`config.mk`:
```
export PLATFORM = ihp-sg13g2
export DESIGN_NAME = bcd2bin_seq
export DESIGN_NICKNAME = d
export VERILOG_FILES = /design/src/rtl/bcd2bin_seq.sv
export SDC_FILE = /design/constraint.sdc
export NUM_CORES = 1
export LEC_CHECK = 0
export BUFFER_PORTS_ARGS = -buffer_cell sg13g2_buf_4
export CAP_MARGIN = 15
export CORE_MARGIN = 24
export CORE_UTILIZATION = 55
export CTS_CLUSTER_DIAMETER = 50
export DETAILED_ROUTE_END_ITERATION = 16
export PLACE_DENSITY = 0.81
export SETUP_SLACK_MARGIN = 0.15
export SLEW_MARGIN = 20
export SYNTH_ARGS = -nofsm -noshare
export SYNTH_HDL_FRONTEND = slang
export SYNTH_SLANG_ARGS = --single-unit
export TNS_END_PERCENT = 100
```
`constraint.sdc`:
```
create_clock -name clk -period 1.35 [get_ports clk]
set_input_delay 0.0675 -clock clk [delete_from_list [all_inputs] [get_ports clk]]
set_output_delay 0.0675 -clock clk [all_outputs]
set_load 0.02 [all_outputs]
```
`src/rtl/bcd2bin_seq.sv`:
```
// Sequential packed-BCD to binary converter, one digit per clock, MSD first.
// Optional macro BCD2BIN_ERR_CHECK_EN enables per-digit (>9) error flagging.
module bcd2bin_seq #(
    parameter int unsigned DIGITS = 2,
    parameter int unsigned BIN_W  = 7
) (
    input  logic                  clk,
    input  logic                  rst_n,
    input  logic                  in_valid,
    output logic                  in_ready,
    input  logic [4*DIGITS-1:0]   bcd_in,
    output logic                  out_valid,
    input  logic                  out_ready,
    output logic [BIN_W-1:0]      bin_out,
    output logic                  err
);

    localparam int unsigned IN_W  = 4 * DIGITS;
    localparam int unsigned CNT_W = (DIGITS > 1) ? $clog2(DIGITS) : 1;

    typedef enum logic [1:0] {
        S_IDLE,
        S_CONV,
        S_DONE
    } state_t;

    state_t            state_q;
    state_t            state_d;
    logic [IN_W-1:0]   sr_q;
    logic [CNT_W-1:0]  cnt_q;
    logic [BIN_W-1:0]  acc_q;
    logic [3:0]        digit;
    logic [BIN_W-1:0]  acc_step;
    logic              last_digit;
    logic              accept;
    logic              conv_en;
    logic              retire;

    assign digit      = sr_q[IN_W-1 -: 4];
    assign acc_step   = acc_q * BIN_W'(10) + BIN_W'(digit);
    assign last_digit = (cnt_q == CNT_W'(DIGITS - 1));

    // State register
    always_ff @(posedge clk) begin
        if (!rst_n) begin
            state_q <= S_IDLE;
        end else begin
            state_q <= state_d;
        end
    end

    // Next-state logic
    always_comb begin
        state_d = state_q;
        case (state_q)
            S_IDLE: if (in_valid) state_d = S_CONV;
            S_CONV: if (last_digit) state_d = S_DONE;
            S_DONE: if (out_ready) state_d = in_valid ? S_CONV : S_IDLE;
            default: state_d = S_IDLE;
        endcase
    end

    // Handshake and datapath controls; a retiring DONE may accept in the same edge
    always_comb begin
        in_ready = 1'b0;
        conv_en  = 1'b0;
        retire   = 1'b0;
        case (state_q)
            S_IDLE: in_ready = 1'b1;
            S_CONV: conv_en  = 1'b1;
            S_DONE: begin
                in_ready = out_ready;
                retire   = out_ready;
            end
            default: ;
        endcase
        accept = in_valid & in_ready;
    end

    // Accumulator, digit shifter and result registers
    always_ff @(posedge clk) begin
        if (!rst_n) begin
            sr_q      <= '0;
            cnt_q     <= '0;
            acc_q     <= '0;
            bin_out   <= '0;
            out_valid <= 1'b0;
        end else begin
            if (accept) begin
                sr_q  <= bcd_in;
                acc_q <= '0;
                cnt_q <= '0;
            end else if (conv_en) begin
                sr_q  <= sr_q << 4;
                acc_q <= acc_step;
                cnt_q <= cnt_q + CNT_W'(1);
            end
            if (conv_en && last_digit) begin
                out_valid <= 1'b1;
                bin_out   <= acc_step;
            end else if (retire) begin
                out_valid <= 1'b0;
            end
        end
    end

`ifdef BCD2BIN_ERR_CHECK_EN
    logic err_acc_q;
    logic digit_bad;

    assign digit_bad = (digit > 4'd9);

    // Sticky invalid-digit flag, cleared on every accept
    always_ff @(posedge clk) begin
        if (!rst_n) begin
            err_acc_q <= 1'b0;
            err       <= 1'b0;
        end else begin
            if (accept) begin
                err_acc_q <= 1'b0;
            end else if (conv_en) begin
                err_acc_q <= err_acc_q | digit_bad;
            end
            if (conv_en && last_digit) begin
                err <= err_acc_q | digit_bad;
            end
        end
    end
`else
    assign err = 1'b0;
`endif

endmodule

```
`ihp-sg13g2_excerpts/config.mk`:
```
# Some lines of ihp-sg13g2/config.mk
# The design's config.mk overrides what is set with ?=.
export DONT_USE_CELLS += \
sg13g2_lgcp_1 \
sg13g2_sighold \
sg13g2_slgcp_1 \
sg13g2_dfrbp_2
export CORE_MARGIN ?= 17.5
export PLACE_DENSITY ?= 0.65
export MIN_ROUTING_LAYER    ?= Metal2
export MAX_ROUTING_LAYER    ?= Metal5
```
`ihp-sg13g2_excerpts/tech.lef`:
```
# Some lines of ihp-sg13g2/lef/sg13g2_tech.lef
LAYER Metal2
  TYPE ROUTING ;
  DIRECTION VERTICAL ;
  PITCH 0.48 ;
  WIDTH 0.20 ;
END Metal2
LAYER Metal3
  TYPE ROUTING ;
  DIRECTION HORIZONTAL ;
  PITCH 0.42 ;
  WIDTH 0.20 ;
END Metal3
LAYER Metal4
  TYPE ROUTING ;
  DIRECTION VERTICAL ;
  PITCH 0.48 ;
  WIDTH 0.20 ;
END Metal4
LAYER Metal5
  TYPE ROUTING ;
  DIRECTION HORIZONTAL ;
  PITCH 0.42 ;
  WIDTH 0.20 ;
END Metal5
# Some lines of ihp-sg13g2/lef/sg13g2_stdcell.lef
SITE CoreSite
  CLASS CORE ;
  SIZE 0.48 BY 3.78 ;
END CoreSite
```
`ihp-sg13g2_excerpts/setRC.tcl`:
```
# Some lines of ihp-sg13g2/setRC.tcl
# kohm/um and pF/um, for estimates until the routed wires are extracted.
set_layer_rc -layer Metal2 -resistance 2.53519E-03 -capacitance 1.69121E-04
set_layer_rc -layer Metal3 -resistance 1.54329E-03 -capacitance 1.82832E-04
set_layer_rc -layer Metal4 -resistance 6.31424E-04 -capacitance 1.66454E-04
set_layer_rc -layer Metal5 -resistance 6.84051E-04 -capacitance 8.57431E-05
set_wire_rc -signal -resistance 2.07259E-03 -capacitance 1.73072E-04
set_wire_rc -clock -resistance 2.48603E-03 -capacitance 1.44812E-04
```
`ihp-sg13g2_excerpts/cells.lib`:
```
/* Excerpt of the cell library that the flow read, with its values unchanged. It holds, for a
   selection of cell families, the type with the most total area after synthesis of the first run.
   It also covers part of the worst setup path after synthesis of the first run. Delay tables are
   given for some arcs of that path. Further tables are examples, with their first few index points
   only. Other cells, attributes and tables are omitted. */
/* ihp-sg13g2/lib/sg13g2_stdcell_typ_1p20V_25C.lib */
library (sg13g2_stdcell_typ_1p20V_25C) {
  delay_model : table_lookup;
  capacitive_load_unit (1,pf);
  leakage_power_unit : "1pW";
  time_unit : "1ns";
  voltage_unit : "1V";
  input_threshold_pct_fall : 50;
  input_threshold_pct_rise : 50;
  nom_temperature : 25;
  nom_voltage : 1.2;
  output_threshold_pct_fall : 50;
  output_threshold_pct_rise : 50;
  slew_lower_threshold_pct_fall : 20;
  slew_lower_threshold_pct_rise : 20;
  slew_upper_threshold_pct_fall : 80;
  slew_upper_threshold_pct_rise : 80;
  operating_conditions (sg13g2_stdcell_typ_1p20V_25C) {
    process : 1;
    temperature : 25;
    voltage : 1.2;
  }
  power_lut_template (POWER_7x7ds1) {
    variable_1 : input_transition_time;
    variable_2 : total_output_net_capacitance;
  }
  lu_table_template (TIMING_DELAY_7x7ds1) {
    variable_1 : input_net_transition;
    variable_2 : total_output_net_capacitance;
  }
  power_lut_template (passive_POWER_7x1ds1) {
    variable_1 : input_transition_time;
  }
  cell (sg13g2_a21oi_2) {
    area : 14.5152;
    pin (Y) {
      direction : "output";
      function : "!((A1*A2)+B1)";
      timing () {
        related_pin : "A2";
        timing_sense : negative_unate;
        timing_type : combinational;
        cell_fall (TIMING_DELAY_7x7ds1) {
          index_1 ("0.0186, 0.0966, 0.174, 0.3294, 0.6408, 1.263, 2.5074");
          index_2 ("0.001, 0.0468, 0.078, 0.1296, 0.216, 0.36, 0.6");
          values ( \
            "0.0407251, 0.137925, 0.202065, 0.307787, 0.48467, 0.778815, 1.269", \
            "0.0687005, 0.175312, 0.239961, 0.345859, 0.522582, 0.817359, 1.30722", \
            "0.0866366, 0.20758, 0.274904, 0.381935, 0.558917, 0.853367, 1.34405", \
            "0.11129, 0.26087, 0.336004, 0.449969, 0.630277, 0.925324, 1.41572", \
            "0.144108, 0.344108, 0.436008, 0.566609, 0.763178, 1.06845, 1.56157", \
            "0.187736, 0.467709, 0.587161, 0.751876, 0.984449, 1.32542, 1.84446", \
            "0.247789, 0.635837, 0.80511, 1.02643, 1.32488, 1.7403, 2.3329" \
          );
        }
      }
    }
    pin (A1) {
      direction : "input";
      capacitance : 0.00581304;
    }
    pin (A2) {
      direction : "input";
      capacitance : 0.00608028;
    }
    pin (B1) {
      direction : "input";
      capacitance : 0.00564011;
    }
  }
  cell (sg13g2_dfrbpq_1) {
    area : 48.9888;
    cell_leakage_power : 510.516;
    pin (Q) {
      direction : "output";
      function : "IQ";
      timing () {
        related_pin : "CLK";
        timing_sense : non_unate;
        timing_type : rising_edge;
        cell_rise (TIMING_DELAY_7x7ds1) {
          index_1 ("0.0186, 0.0966, 0.174, 0.3294, 0.6408, 1.263, 2.5074");
          index_2 ("0.001, 0.0234, 0.039, 0.0648, 0.108, 0.18, 0.3");
          values ( \
            "0.156312, 0.221556, 0.264872, 0.336742, 0.456284, 0.655461, 0.98727", \
            "0.193883, 0.259702, 0.303134, 0.374646, 0.494267, 0.693571, 1.02603", \
            "0.219552, 0.28525, 0.328671, 0.400172, 0.519756, 0.718981, 1.05283", \
            "0.258003, 0.323679, 0.367198, 0.438686, 0.558207, 0.75734, 1.0894", \
            "0.313349, 0.378983, 0.422406, 0.494019, 0.613563, 0.812697, 1.14462", \
            "0.389671, 0.455303, 0.498808, 0.570266, 0.689911, 0.889149, 1.22102", \
            "0.492522, 0.55849, 0.601935, 0.673454, 0.793027, 0.992345, 1.32417" \
          );
        }
      }
    }
    pin (CLK) {
      direction : "input";
      capacitance : 0.00276968;
      internal_power () {
        rise_power (passive_POWER_7x1ds1) {
          index_1 ("0.0186, 0.0966");
          values ( \
            "0.0110468, 0.0106605" \
          );
        }
      }
    }
    pin (D) {
      direction : "input";
      capacitance : 0.00141962;
    }
    pin (RESET_B) {
      direction : "input";
      capacitance : 0.00508666;
    }
    ff (IQ,IQN) {
      clear : "RESET_B'";
      clocked_on : "CLK";
      next_state : "D";
    }
  }
  cell (sg13g2_nand2_1) {
    area : 7.2576;
    cell_leakage_power : 81.2456;
    pin (Y) {
      direction : "output";
      function : "!(A*B)";
    }
    pin (A) {
      direction : "input";
      capacitance : 0.00288593;
    }
    pin (B) {
      direction : "input";
      capacitance : 0.00297812;
    }
  }
  cell (sg13g2_nor4_2) {
    area : 21.7728;
    pin (Y) {
      direction : "output";
      function : "!(A+B+C+D)";
      timing () {
        related_pin : "B";
        timing_sense : negative_unate;
        timing_type : combinational;
        cell_rise (TIMING_DELAY_7x7ds1) {
          index_1 ("0.0186, 0.0966, 0.174, 0.3294, 0.6408, 1.263, 2.5074");
          index_2 ("0.001, 0.0468, 0.078, 0.1296, 0.216, 0.36, 0.6");
          values ( \
            "0.106402, 0.381209, 0.565723, 0.870422, 1.38039, 2.23012, 3.64633", \
            "0.131772, 0.407908, 0.592791, 0.898184, 1.40872, 2.25888, 3.6756", \
            "0.148284, 0.429142, 0.614416, 0.91995, 1.43094, 2.28123, 3.69725", \
            "0.171035, 0.469407, 0.655678, 0.961455, 1.47611, 2.32276, 3.73989", \
            "0.198486, 0.541047, 0.735455, 1.04524, 1.55715, 2.40812, 3.82583", \
            "0.229612, 0.652975, 0.869757, 1.19948, 1.724, 2.5772, 3.99471", \
            "0.283305, 0.82364, 1.08197, 1.45514, 2.02385, 2.90841, 4.33699" \
          );
        }
      }
    }
    pin (A) {
      direction : "input";
      capacitance : 0.00575888;
    }
    pin (B) {
      direction : "input";
      capacitance : 0.00571716;
    }
    pin (C) {
      direction : "input";
      capacitance : 0.00567206;
    }
    pin (D) {
      direction : "input";
      capacitance : 0.00553397;
    }
  }
  cell (sg13g2_o21ai_1) {
    area : 9.072;
    cell_leakage_power : 126.64;
    pin (Y) {
      direction : "output";
      function : "!((A1+A2)*B1)";
      internal_power () {
        related_pin : "B1";
        rise_power (POWER_7x7ds1) {
          index_1 ("0.0186, 0.0966, 0.174");
          index_2 ("0.001, 0.0234, 0.039");
          values ( \
            "0.00172614, 0.00224959, 0.00224182", \
            "0.00156982, 0.00200902, 0.00204874", \
            "0.00172095, 0.00186158, 0.00200056" \
          );
        }
      }
    }
    pin (A1) {
      direction : "input";
      capacitance : 0.00337155;
    }
    pin (A2) {
      direction : "input";
      capacitance : 0.0033406;
    }
    pin (B1) {
      direction : "input";
      capacitance : 0.00320963;
    }
  }
  cell (sg13g2_xnor2_1) {
    area : 14.5152;
    cell_leakage_power : 194.767;
    pin (Y) {
      direction : "output";
      function : "!(A^B)";
    }
    pin (A) {
      direction : "input";
      capacitance : 0.00562179;
    }
    pin (B) {
      direction : "input";
      capacitance : 0.00508831;
    }
  }
}
```
The excerpt's cells in the synthesized netlist of the first run

Cells by type:

| cell             | count | area of all instances (um2) |
|---|---|---|
| dfrbpq_1         | 25    | 1,224.7 |
| o21ai_1          | 24    | 217.7 |
| xnor2_1          | 11    | 159.7 |
| nand2_1          | 20    | 145.2 |
| nor4_2           | 1     | 21.8 |
| a21oi_2          | 1     | 14.5 |
| other types (22) | 85    | 851.0 |
| total            | 167   | 2,634.5 |

Worst setup path after synthesis of the first run, arc by arc

Ideal clock, no wire load.

Path type: reg2reg
Clock arrival at the launching flip-flop: 0.0000 ns

Arc by arc:

| cell     | pins   | edges      | slew at the input (ns) | load capacitance (pF) | cell delay (ns) |
|---|---|---|---|---|---|
| dfrbpq_1 | CLK->Q | rise->rise | 0.0000                 | 0.0235                | 0.2128 |
| buf_16   | A->X   | rise->rise | 0.1036                 | 0.0388                | 0.1035 |
| nor2_2   | B->Y   | rise->fall | 0.0275                 | 0.0033                | 0.0250 |
| o21ai_1  | A1->Y  | fall->rise | 0.0181                 | 0.0088                | 0.1209 |
| a21oi_2  | A2->Y  | rise->fall | 0.1249                 | 0.0086                | 0.0938 |
| nor4_2   | B->Y   | fall->rise | 0.0557                 | 0.0056                | 0.1465 |
| xnor2_1  | A->Y   | rise->rise | 0.1168                 | 0.0031                | 0.1159 |
| a21oi_1  | A2->Y  | rise->fall | 0.0649                 | 0.0014                | 0.0627 |

Arrival time: 0.8810 ns
Required time: 1.2249 ns
Slack: 0.3439 ns

==> results of run 1 <==
## power groups by stage
stage | logic, uW | registers, uW | clock network, uW
2_1_floorplan | 117 | 1070 | 0
3_3_place_gp | 159 | 1080 | 0
3_5_place_dp | 163 | 1080 | 0
4_1_cts | 164 | 1060 | 253
5_1_grt | 190 | 1050 | 290
6_report | 170 | 1060 | 246
## state kept, by name, summed over array words and instances, names as in the netlist
register and cells:
bin_out 7, out_valid 1, sr_q 8, cnt_q 1, acc_q 6, state_q 2
## worst register-to-register path, stage by stage, from the launching register on
cell and delay [ps]:
dfrbpq_2 230, buf_1 120, nand2_1 100, a21oi_1 130, nor3_2 90, nor4_2 140, xnor2_1 130, a21oi_1 70
## final cells by class
| type | count | area, um^2 |
|---|---|---|
| Multi-Input combinational cell | 124 | 1190 |
| Sequential cell | 25 | 1230 |
| Inverter | 7 | 38.1 |
| Fill cell | 215 | 1290 |
| Clock inverter | 3 | 16.3 |
| Clock buffer | 5 | 45.4 |
| Tie cell | 26 | 189 |
| Timing Repair Buffer | 37 | 441 |
## repair_timing
item	CTS	global route
hold endpoints to repair	0	3
hold buffers	0	1
gates resized for setup	1	2
setup buffers	0	2
pin swaps	0	2
setup endpoints to repair	1	6
## layout by cell type (no fill, tap or decap)
cell type	instances
xor2_1	2
inv_1	10
dfrbpq_1	23
and2_1	12
a21oi_2	1
tiehi	25
nor2_1	12
or2_1	1
mux2_1	2
nand2_1	20
a21oi_1	13
xnor2_1	11
buf_4	20
nor3_2	1
nor4_2	1
nor2_2	1
and3_1	1
nand3_1	9
tielo	1
buf_8	1
dlygate4sd3_1	1
nand3b_1	1
dfrbpq_2	2
nor2b_1	8
nand2_2	1
buf_1	14
buf_2	6
nor3_1	1
o21ai_1	24
nand2b_1	2
## final timing paths
check | startpoint | to | slack (ps) | cells after the start
max | acc_q[1] | bin_out[6] | 230 | 7
min | bcd_in[6] | sr_q[6] | 40 | 3
max reg2reg | acc_q[1] | bin_out[6] | 230 | 7
min reg2reg | sr_q[4] | acc_q[0] | 330 | 2
## routing by layer
metal,part of all wire (%),global-route usage [%],vias to the layer above
Metal1,-,-,657
Metal2,53,11.9,533
Metal3,43,7.04,31
Metal4,3.9,0.102,0
Metal5,0,0,-
## synth_stat cells
cell and number:
a21oi_1 13, buf_4 1, nand2b_1 2, tiehi 1
a21oi_2 1, nor3_2 1, xor2_1 2, nor2_2 1
o21ai_1 24, nand3b_1 1, nand3_1 9, buf_16 2
nor2b_1 8, or2_1 1, tielo 1, nor2_1 12
xnor2_1 11, inv_1 7, dfrbpq_1 25, and2_1 12
buf_1 5, nand2_2 1, nand2_1 20, buf_8 1
and3_1 1, mux2_1 2, nor4_2 1, nor3_1 1
## logic make-up after synthesis
kind of cell | after synthesis | share of synthesized area (%)
muxes | 2 | 1.38
AOI/OAI and AO/OA | 38 | 13.3
other | 2 | 0.551
xor gates and xnor gates | 13 | 7.16
and+or+nand+nor | 71 | 23.4
DFF | 25 | 46.5
buffers and inverters | 16 | 7.71
## metrics by stage
stage                     total power (uW)  instance area (um^2)  worst slack [ps]  utilization, %
final                                 1470                  3150               231            70.9
after global routing                  1530                  3150               162            70.9
after CTS                             1470                  3100               156            69.8
after detailed placement              1240                  3040               155            68.3
after global placement                1240                  3040               241            68.3
after floorplan                       1190                  2810               344               -
==> results.md, run 1 <==
- Worst endpoint data arrival time: 1230 ps
- CP dominant cell by count: a21oi_1
- GR Util All Layers: 4.62%
- CP Buf/Inv Count: 1
- Yosys top cell by area: dfrbpq_1
- RSZ-0062 raised after global routing: false
- Worst slew margin: 91.5%
- Synth Instances: 167
- Non-Filler Instances: 227
- Fin crit period: 1120 ps
- Synth top area share: 46.5%
- Diodes inserted: 0
- Setup_tns: 0 ps
- Ports: 22
- Critical path's top delay family: simple AND/OR/NAND/NOR gates
- Routed wire length per instance: 19.0 um
- Total leakage power: 0.0987 uW
- Fin. Hold Viols: 0
- WL final: 4300 um
- Max Slew Vio Count: 0
- Width of the die: 117 um
- Vias in the first global route: 1199
- Int Power: 1190 uW
- Clk slew on worst S/H paths: 80 ps
- Number of distinct library cells after synthesis: 28
- DP HPWL: 3400 um
- GP Congestion: 0.477
- Crit-path slowest cell: dfrbpq_2
- First-pass GRT wire length: 7080 um
- First-pass iteration count of the detailed router: 4
- DRT Metal2 WL: 2300 um
- Die area: 0.0137 mm^2
- CP Class: flop to flop
- CP cell instances: buf_1 -> nand2_1 -> a21oi_1 -> nor3_2 -> nor4_2 -> xnor2_1 -> a21oi_1
- Total clock sinks: 25
- Routed vias/inst: 5.38
- Reg power frac: 71.7%
- Startpoint Class: flop
- Inst Count DP: 216
- CTS tree: done
- Depth of the CTS H-tree: 2
- Net count reported at finish: 238
- Fmax: 894 MHz
- Routed via count: 1221
- Crit Path Max Fanout: 6
- Worst path required time: 1460 ps
- Syn Area/Cell: 15.8 um^2
- YS warnings: 1
- Drt drc: 0
- Fin Hold WS: 39.1 ps
- Synth Register Bits: 25
- Combinational share of power: 11.6%
- Clock power share: 16.7%
- Worst Skew: 6.63 ps
- Post-Synthesis Cell Area: 0.00263 mm^2
- Area Growth Syn to Fin: 19.6%
- Initial antenna violation count: 0
- Post-DRT Antenna Nets: 0
- Share of cells above drive strength 1: 15.0%
- MaxCap Viol Count: 0
- Post-synthesis sequential area ratio: 46.5%
- Starting DRC count in detailed routing: 114
- Net Switching: 278 uW
- Synth area leaders: dfrbpq_1 (46%), o21ai_1 (8.3%), xnor2_1 (6.1%), nand2_1 (5.5%), a21oi_1 (4.5%)
- Metal4 routed WL: 167 um
- DIE HEIGHT: 117 um
- Status: finished clean
- I/O Buffers: 20
- CP Capture Type: flop
- CTS Buf Count: 5
- Crit share post-route: 82.9%
- Largest net degree at the start of global routing: 9
- Final setup fails: 0
- Cell Rows: 17
- Starting Density: 59.3%
- Overflow after GRT: 0
- Core Region: 0.00444 mm^2
- Sw frac: 18.9%
- VDD IR max: 0.00500 V
- Slew @ Worst Pin: 213 ps
- Later-pin clock latency in the skew report: 220 ps
- Clock tree root buffer cell: buf_2
- CP peak stage delay: 230 ps
- Worst min-delay path category: primary input to flop
- Buffers from clock root to sink, at most: 2
- Tap Cells: 0
- Pwr dens: 467 mW/mm^2
- Metal3 wire len: 1840 um
- Max-fanout violation count: 0
Power figures use the tool's default switching activity.
==> run 2, diff against run 1 <==
Settings changed: ABC_AREA set to 1, CORE_UTILIZATION 55 to 50, PLACE_DENSITY 0.81 to 0.79.
Clock period 1.35 ns to 0.9 ns, I/O delays scaled along.
==> results.md, run 2 <==
- Status: finished, violations left (was finished clean)
- Failing checks: negative setup slack
- Crit Path Max Fanout: 4 (was 6)
- Fin crit period: 1030 ps (was 1120 ps)
- CP Capture Type: flop (unchanged)
- WL final: 4880 um (was 4300 um)
- Final worst setup slack: -126 ps (was 231 ps)
- Syn Area/Cell: 15.4 um^2 (was 15.8 um^2)
- Width of the die: 117 um (about the same)
- Tap Cells: 0 (unchanged)
- Cell Rows: 17 (unchanged)
- RSZ-0062 raised after global routing: true (was false)
- Synth area leaders: dfrbpq_1 (52%), nand2_1 (7.6%), a21oi_1 (6.5%), nor2_1 (4.9%), xnor2_1 (4.9%) (was dfrbpq_1 (46%), o21ai_1 (8.3%), xnor2_1 (6.1%), nand2_1 (5.5%), a21oi_1 (4.5%))
- Fin. Hold Viols: 0 (unchanged)
- Yosys top cell by area: dfrbpq_1 (unchanged)
- Post-synthesis sequential area ratio: 51.5% (was 46.5%)
- Diodes inserted: 0 (unchanged)
- CP Class: flop to flop (unchanged)
- Depth of the CTS H-tree: 2 (unchanged)
- PnR Total Power: 2260 uW (was 1470 uW)
- Post-Synthesis Cell Area: 0.00238 mm^2 (was 0.00263 mm^2)
- Pre-CTS setup slack: -84.8 ps (was 155 ps)
- Starting Density: 53.9% (was 59.3%)
- Highest-count cells in the layout ignoring fill and taps: buf_1 (28), tiehi (25), dfrbpq_1 (19), buf_4 (19), nand2_1 (17) (was tiehi (25), o21ai_1 (24), dfrbpq_1 (23))
- Max Slew Vio Count: 0 (unchanged)
- Biggest regs: sr_q x8, bin_out x7, acc_q x6 (unchanged)
- Routed wire length per instance: 19.7 um (was 19.0 um)
- Biggest register: sr_q (unchanged)
- DP HPWL: 3380 um (was 3400 um)
- Setup_tns: -860 ps (was 0 ps)
- Initial antenna violation count: 0 (unchanged)
- Clk slew on worst S/H paths: 80 ps (about the same)
- Net count reported at finish: 259 (was 238)
- Synth top area share: 51.5% (was 46.5%)
- Startpoint Class: flop (unchanged)
- VDD IR max: 0.00842 V (was 0.00500 V)
- First-pass GRT wire length: 7600 um (was 7080 um)
- Worst path required time: 980 ps (was 1460 ps)
- Buffers from clock root to sink, at most: 2 (unchanged)
- Die area: 0.0137 mm^2 (about the same)
- Overflow after GRT: 0 (unchanged)
- Vias in the first global route: 1267 (was 1199)
- Slew @ Worst Pin: 170 ps (was 213 ps)
- MaxCap Viol Count: 0 (unchanged)
- CTS tree: done (unchanged)
- CTS Buf Count: 5 (unchanged)
- Synth Instances: 154 (was 167)
- Synth Register Bits: 25 (unchanged)
- Synth top cells by count: dfrbpq_1 (25), nand2_1 (25), a21oi_1 (17), nor2_1 (16), inv_1 (12) (was dfrbpq_1 (25), o21ai_1 (24), nand2_1 (20), a21oi_1 (13))
- Fmax: 975 MHz (was 894 MHz)
- Post-DRT Antenna Nets: 0 (unchanged)
- YS warnings: 1 (unchanged)
- Final setup fails: 15 (was 0)
- Worst Skew: 11.6 ps (was 6.63 ps)
- GP Congestion: 0.506 (was 0.477)
- Ys flop type: dfrbpq_1 (unchanged)
- GR Util All Layers: 4.93% (was 4.62%)
- Later-pin clock latency in the skew report: 210 ps (was 220 ps)
- Starting DRC count in detailed routing: 87 (was 114)
- Number of distinct library cells after synthesis: 23 (was 28)
- Crit share post-route: 114% (was 82.9%)
- Pwr dens: 652 mW/mm^2 (was 467 mW/mm^2)
- Total clock sinks: 25 (unchanged)
- Largest net degree at the start of global routing: 9 (unchanged)
- DIE HEIGHT: 117 um (about the same)
- Share of cells above drive strength 1: 37.1% (was 15.0%)
- Routed via count: 1265 (was 1221)
- Worst endpoint data arrival time: 1110 ps (was 1230 ps)
- Total leakage power: 0.0860 uW (was 0.0987 uW)
- Area Growth Syn to Fin: 45.6% (was 19.6%)
- Worst slew margin: 93.2% (was 91.5%)
- Max-fanout violation count: 0 (unchanged)
- Clock tree root buffer cell: buf_2 (unchanged)
- Most common cell after layout, fill and taps aside: buf_1 (was tiehi)
- Drt drc: 0 (unchanged)
- Worst min-delay path category: primary input to flop (unchanged)
- First-pass iteration count of the detailed router: 4 (unchanged)
- I/O Buffers: 20 (unchanged)
- Core Region: 0.00441 mm^2 (was 0.00444 mm^2)
- Largest register FFs: 8 (unchanged)
- Ports: 22 (unchanged)
- Routed vias/inst: 5.10 (was 5.38)
- Number of fill cells in the layout: 177 (was 215)
## run 2: cell families after synthesis
logic type	synth area share, %
AO/OA/AOI/OAI	14.5
AND/OR/NAND/NOR	22.5
other	0.611
XOR/XNOR	5.50
buffers and inverters	5.34
flip-flops	51.5
## run 2: critical path: stages (launching register included)
cell and delay, ps:
dfrbpq_2 230, xnor2_1 170, nand2_2 110, buf_2 100
nor2b_2 80, xnor2_1 130, a21oi_2 80
## run 2: area by class of cell
class	count	area (um^2)	share of cell area, %
sequential	25	1240	35.7
clock buffer	5	45.4	1.31
inverter	17	114	3.30
clock inverter	3	16.3	0.472
multi-input combinational	107	1120	32.3
tie	26	189	5.45
timing repair buffer	65	744	21.5
## run 2: per-layer routing
metal / up-vias / GRT usage (%) / wire length (um) / part of all wire [%]
Metal5: - / 0 / 0 / 0
Metal1: 678 / - / - / -
Metal2: 561 / 13.4 / 2850 / 58
Metal4: 0 / 0 / 144 / 3.0
Metal3: 26 / 7.10 / 1890 / 39
## run 2: final timing paths
check | depth (start not counted) | to | slack, ps | startpoint
setup / recovery | 6 | acc_q[3] | -130 | acc_q[0]
hold / removal | 3 | bin_out[6] | 20 | rst_n
setup reg to reg | 6 | acc_q[3] | -130 | acc_q[0]
hold reg to reg | 2 | bin_out[0] | 310 | bin_out[0]
## run 2: per-stage QoR
stage / hold WS [ps] / std cells / utilization, % / cell area [um^2]
floorplan: 132 / 178 / - / 2600
global placement: 215 / 215 / 69.1 / 3050
detailed placement: 219 / 215 / 69.1 / 3050
CTS: 6.78 / 240 / 75.5 / 3330
global route: -1.72 / 248 / 78.5 / 3460
finish: 17.0 / 248 / 78.5 / 3460
## run 2: report_power, final
part           switching [uW]  total [uW]  internal, uW
Sequential               21.6        1570          1550
Clock                     232         354           122
Combinational             169         335           166
Total                     423        2260          1840
## run 2: repair_timing
item / CTS / global route
pin swaps: 18 / 16
setup endpoints to repair: 25 / 26
setup buffers: 16 / 7
endpoints found under the hold margin: 3 / 1
hold buffers: 1 / 1
gates resized for setup: 19 / 15
==> run 3, diff against run 2 <==
Settings changed: CORE_MARGIN 24 to 25, GPL_TIMING_DRIVEN set to 0.
==> results.md, run 3 (synthesis gave the netlist of run 2 again) <==
- Crit share post-route: 118% (was 114%)
- Depth of the CTS H-tree: 2 (unchanged)
- Worst min-delay path category: primary input to flop (unchanged)
- Starting DRC count in detailed routing: 123 (was 87)
- DP HPWL: 3330 um (was 3380 um)
- Max Slew Vio Count: 0 (unchanged)
- Worst Skew: 9.61 ps (was 11.6 ps)
- Diodes inserted: 0 (unchanged)
- MaxCap Viol Count: 0 (unchanged)
- WL final: 6220 um (was 4880 um)
- Die area: 0.0141 mm^2 (was 0.0137 mm^2)
- Overflow after GRT: 0 (unchanged)
- CP Class: flop to flop (unchanged)
- Clock power share: 16.3% (was 15.7%)
- Clk slew on worst S/H paths: 80 ps (about the same)
- Share of cells above drive strength 1: 38.1% (was 37.1%)
- CTS Buf Count: 5 (unchanged)
- First-pass GRT wire length: 7900 um (was 7600 um)
- CTS tree: done (unchanged)
- Inst Count DP: 201 (was 215)
- Tap Cells: 0 (unchanged)
- Slew @ Worst Pin: 200 ps (was 170 ps)
- RSZ-0062 raised after global routing: true (unchanged)
- Failing checks: negative setup slack (unchanged)
- Drt drc: 0 (unchanged)
- Area Growth Syn to Fin: 51.6% (was 45.6%)
- GP Congestion: 0.511 (was 0.506)
- Max-fanout violation count: 0 (unchanged)
- Fmax: 941 MHz (was 975 MHz)
- Total clock sinks: 25 (unchanged)
- VDD IR max: 0.00715 V (was 0.00842 V)
- Buffers from clock root to sink, at most: 2 (unchanged)
- Startpoint Class: flop (unchanged)
- Final setup fails: 24 (was 15)
- GR Util All Layers: 5.11% (was 4.93%)
- Width of the die: 119 um (was 117 um)
- Highest-count cells in the layout ignoring fill and taps: buf_1 (37), tiehi (25), buf_4 (19) (was buf_1 (28), tiehi (25), dfrbpq_1 (19), buf_4 (19), nand2_1 (17))
- Cell Rows: 17 (unchanged)
- Worst path required time: 990 ps (was 980 ps)
- Worst slew margin: 92.0% (was 93.2%)
- I/O Buffers: 20 (unchanged)
- Fin crit period: 1060 ps (was 1030 ps)
- Net Switching: 473 uW (was 423 uW)
- Routed vias/inst: 5.55 (was 5.10)
- DIE HEIGHT: 119 um (was 117 um)
- Largest register FFs: 8 (unchanged)
- Routed wire length per instance: 23.9 um (was 19.7 um)
- Net count reported at finish: 271 (was 259)
- Total leakage power: 0.0797 uW (was 0.0860 uW)
- Fin Hold WS: 24.6 ps (was 17.0 ps)
- CP Capture Type: flop (unchanged)
- Int Power: 1850 uW (was 1840 uW)
- Largest net degree at the start of global routing: 9 (unchanged)
- Ports: 22 (unchanged)
- Clock tree root buffer cell: buf_2 (unchanged)
- Routed via count: 1442 (was 1265)
- Core Region: 0.00438 mm^2 (was 0.00441 mm^2)
- First-pass iteration count of the detailed router: 4 (unchanged)
- Later-pin clock latency in the skew report: 210 ps (about the same)
- Crit Path Max Fanout: 5 (was 4)
- Worst endpoint data arrival time: 1150 ps (was 1110 ps)
- Vias in the first global route: 1287 (was 1267)
- Fin. Hold Viols: 0 (unchanged)
- Status: finished, violations left (unchanged)
- Reg power frac: 67.7% (was 69.5%)
- Sw frac: 20.4% (was 18.7%)
- Post-DRT Antenna Nets: 0 (unchanged)
- Initial antenna violation count: 0 (unchanged)
- Pwr dens: 644 mW/mm^2 (was 652 mW/mm^2)
- Biggest regs: sr_q x8, bin_out x7, acc_q x6 (unchanged)
- Final worst setup slack: -163 ps (was -126 ps)
- Biggest register: sr_q (unchanged)
- Combinational share of power: 16.1% (was 14.8%)
- Most common cell after layout, fill and taps aside: buf_1 (unchanged)
- Non-Filler Instances: 260 (was 248)
- Pre-CTS setup slack: -300 ps (was -84.8 ps)
- Starting Density: 54.3% (was 53.9%)
## run 3: power by group through the flow
stage / registers, uW / logic, uW / clock network (uW)
6_report: 1570 / 373 / 378
5_1_grt: 1570 / 403 / 444
4_1_cts: 1570 / 296 / 375
3_5_place_dp: 1600 / 224 / 0
3_3_place_gp: 1600 / 215 / 0
2_1_floorplan: 1600 / 146 / 0
## run 3: final cells by class
cell class                      count  area [um^2]
Buffer                              3         23.6
Timing Repair Buffer               74          835
Sequential cell                    25         1240
Tie cell                           26          189
Clock buffer                        5         45.4
Fill cell                         155          777
Clock inverter                      3         16.3
Multi-Input combinational cell    107         1120
Inverter                           17          136
## run 3: critical path: stages (launching register included)
cell and delay (ps):
dfrbpq_2 250, nand2_2 80, buf_1 80, buf_1 70, buf_1 70, buf_1 70, buf_2 70, inv_2 30
xnor2_1 100, inv_2 70, a21oi_2 70
## run 3: timing repair
item | in CTS | in global routing
gates resized for setup | 24 | 24
setup buffers | 31 | 17
hold buffers | 2 | 1
pin swaps | 22 | 22
setup endpoints to repair | 26 | 26
gates cloned | 0 | 0
endpoints found under the hold margin | 2 | 1
## run 3: final timing paths
kind | slack, ps | cells after the start | to | from
hold reg to reg | 320 | 2 | bin_out[4] | bin_out[4]
setup / recovery | -160 | 10 | acc_q[2] | acc_q[0]
setup reg to reg | -160 | 10 | acc_q[2] | acc_q[0]
hold / removal | 20 | 3 | sr_q[3] | bcd_in[3]
## run 3: routing by layer
metal	wire (um)	global-route usage [%]	share of wire (%)
Metal2	3300	13.9	53
Metal3	2410	7.35	39
Metal4	480	0	7.7
Metal5	35	0	0.56
## run 3: metrics by stage
step           total power [uW]  instance area, um^2  TNS [ps]  util (%)
6_report                   2320                 3600     -2110      82.3
3_3_place_gp               1820                 2890     -1110      65.9
5_1_grt                    2420                 3600     -3750      82.3
3_5_place_dp               1830                 2910     -2810      66.4
2_1_floorplan              1750                 2600      -101         -
4_1_cts                    2240                 3350      -727      76.5
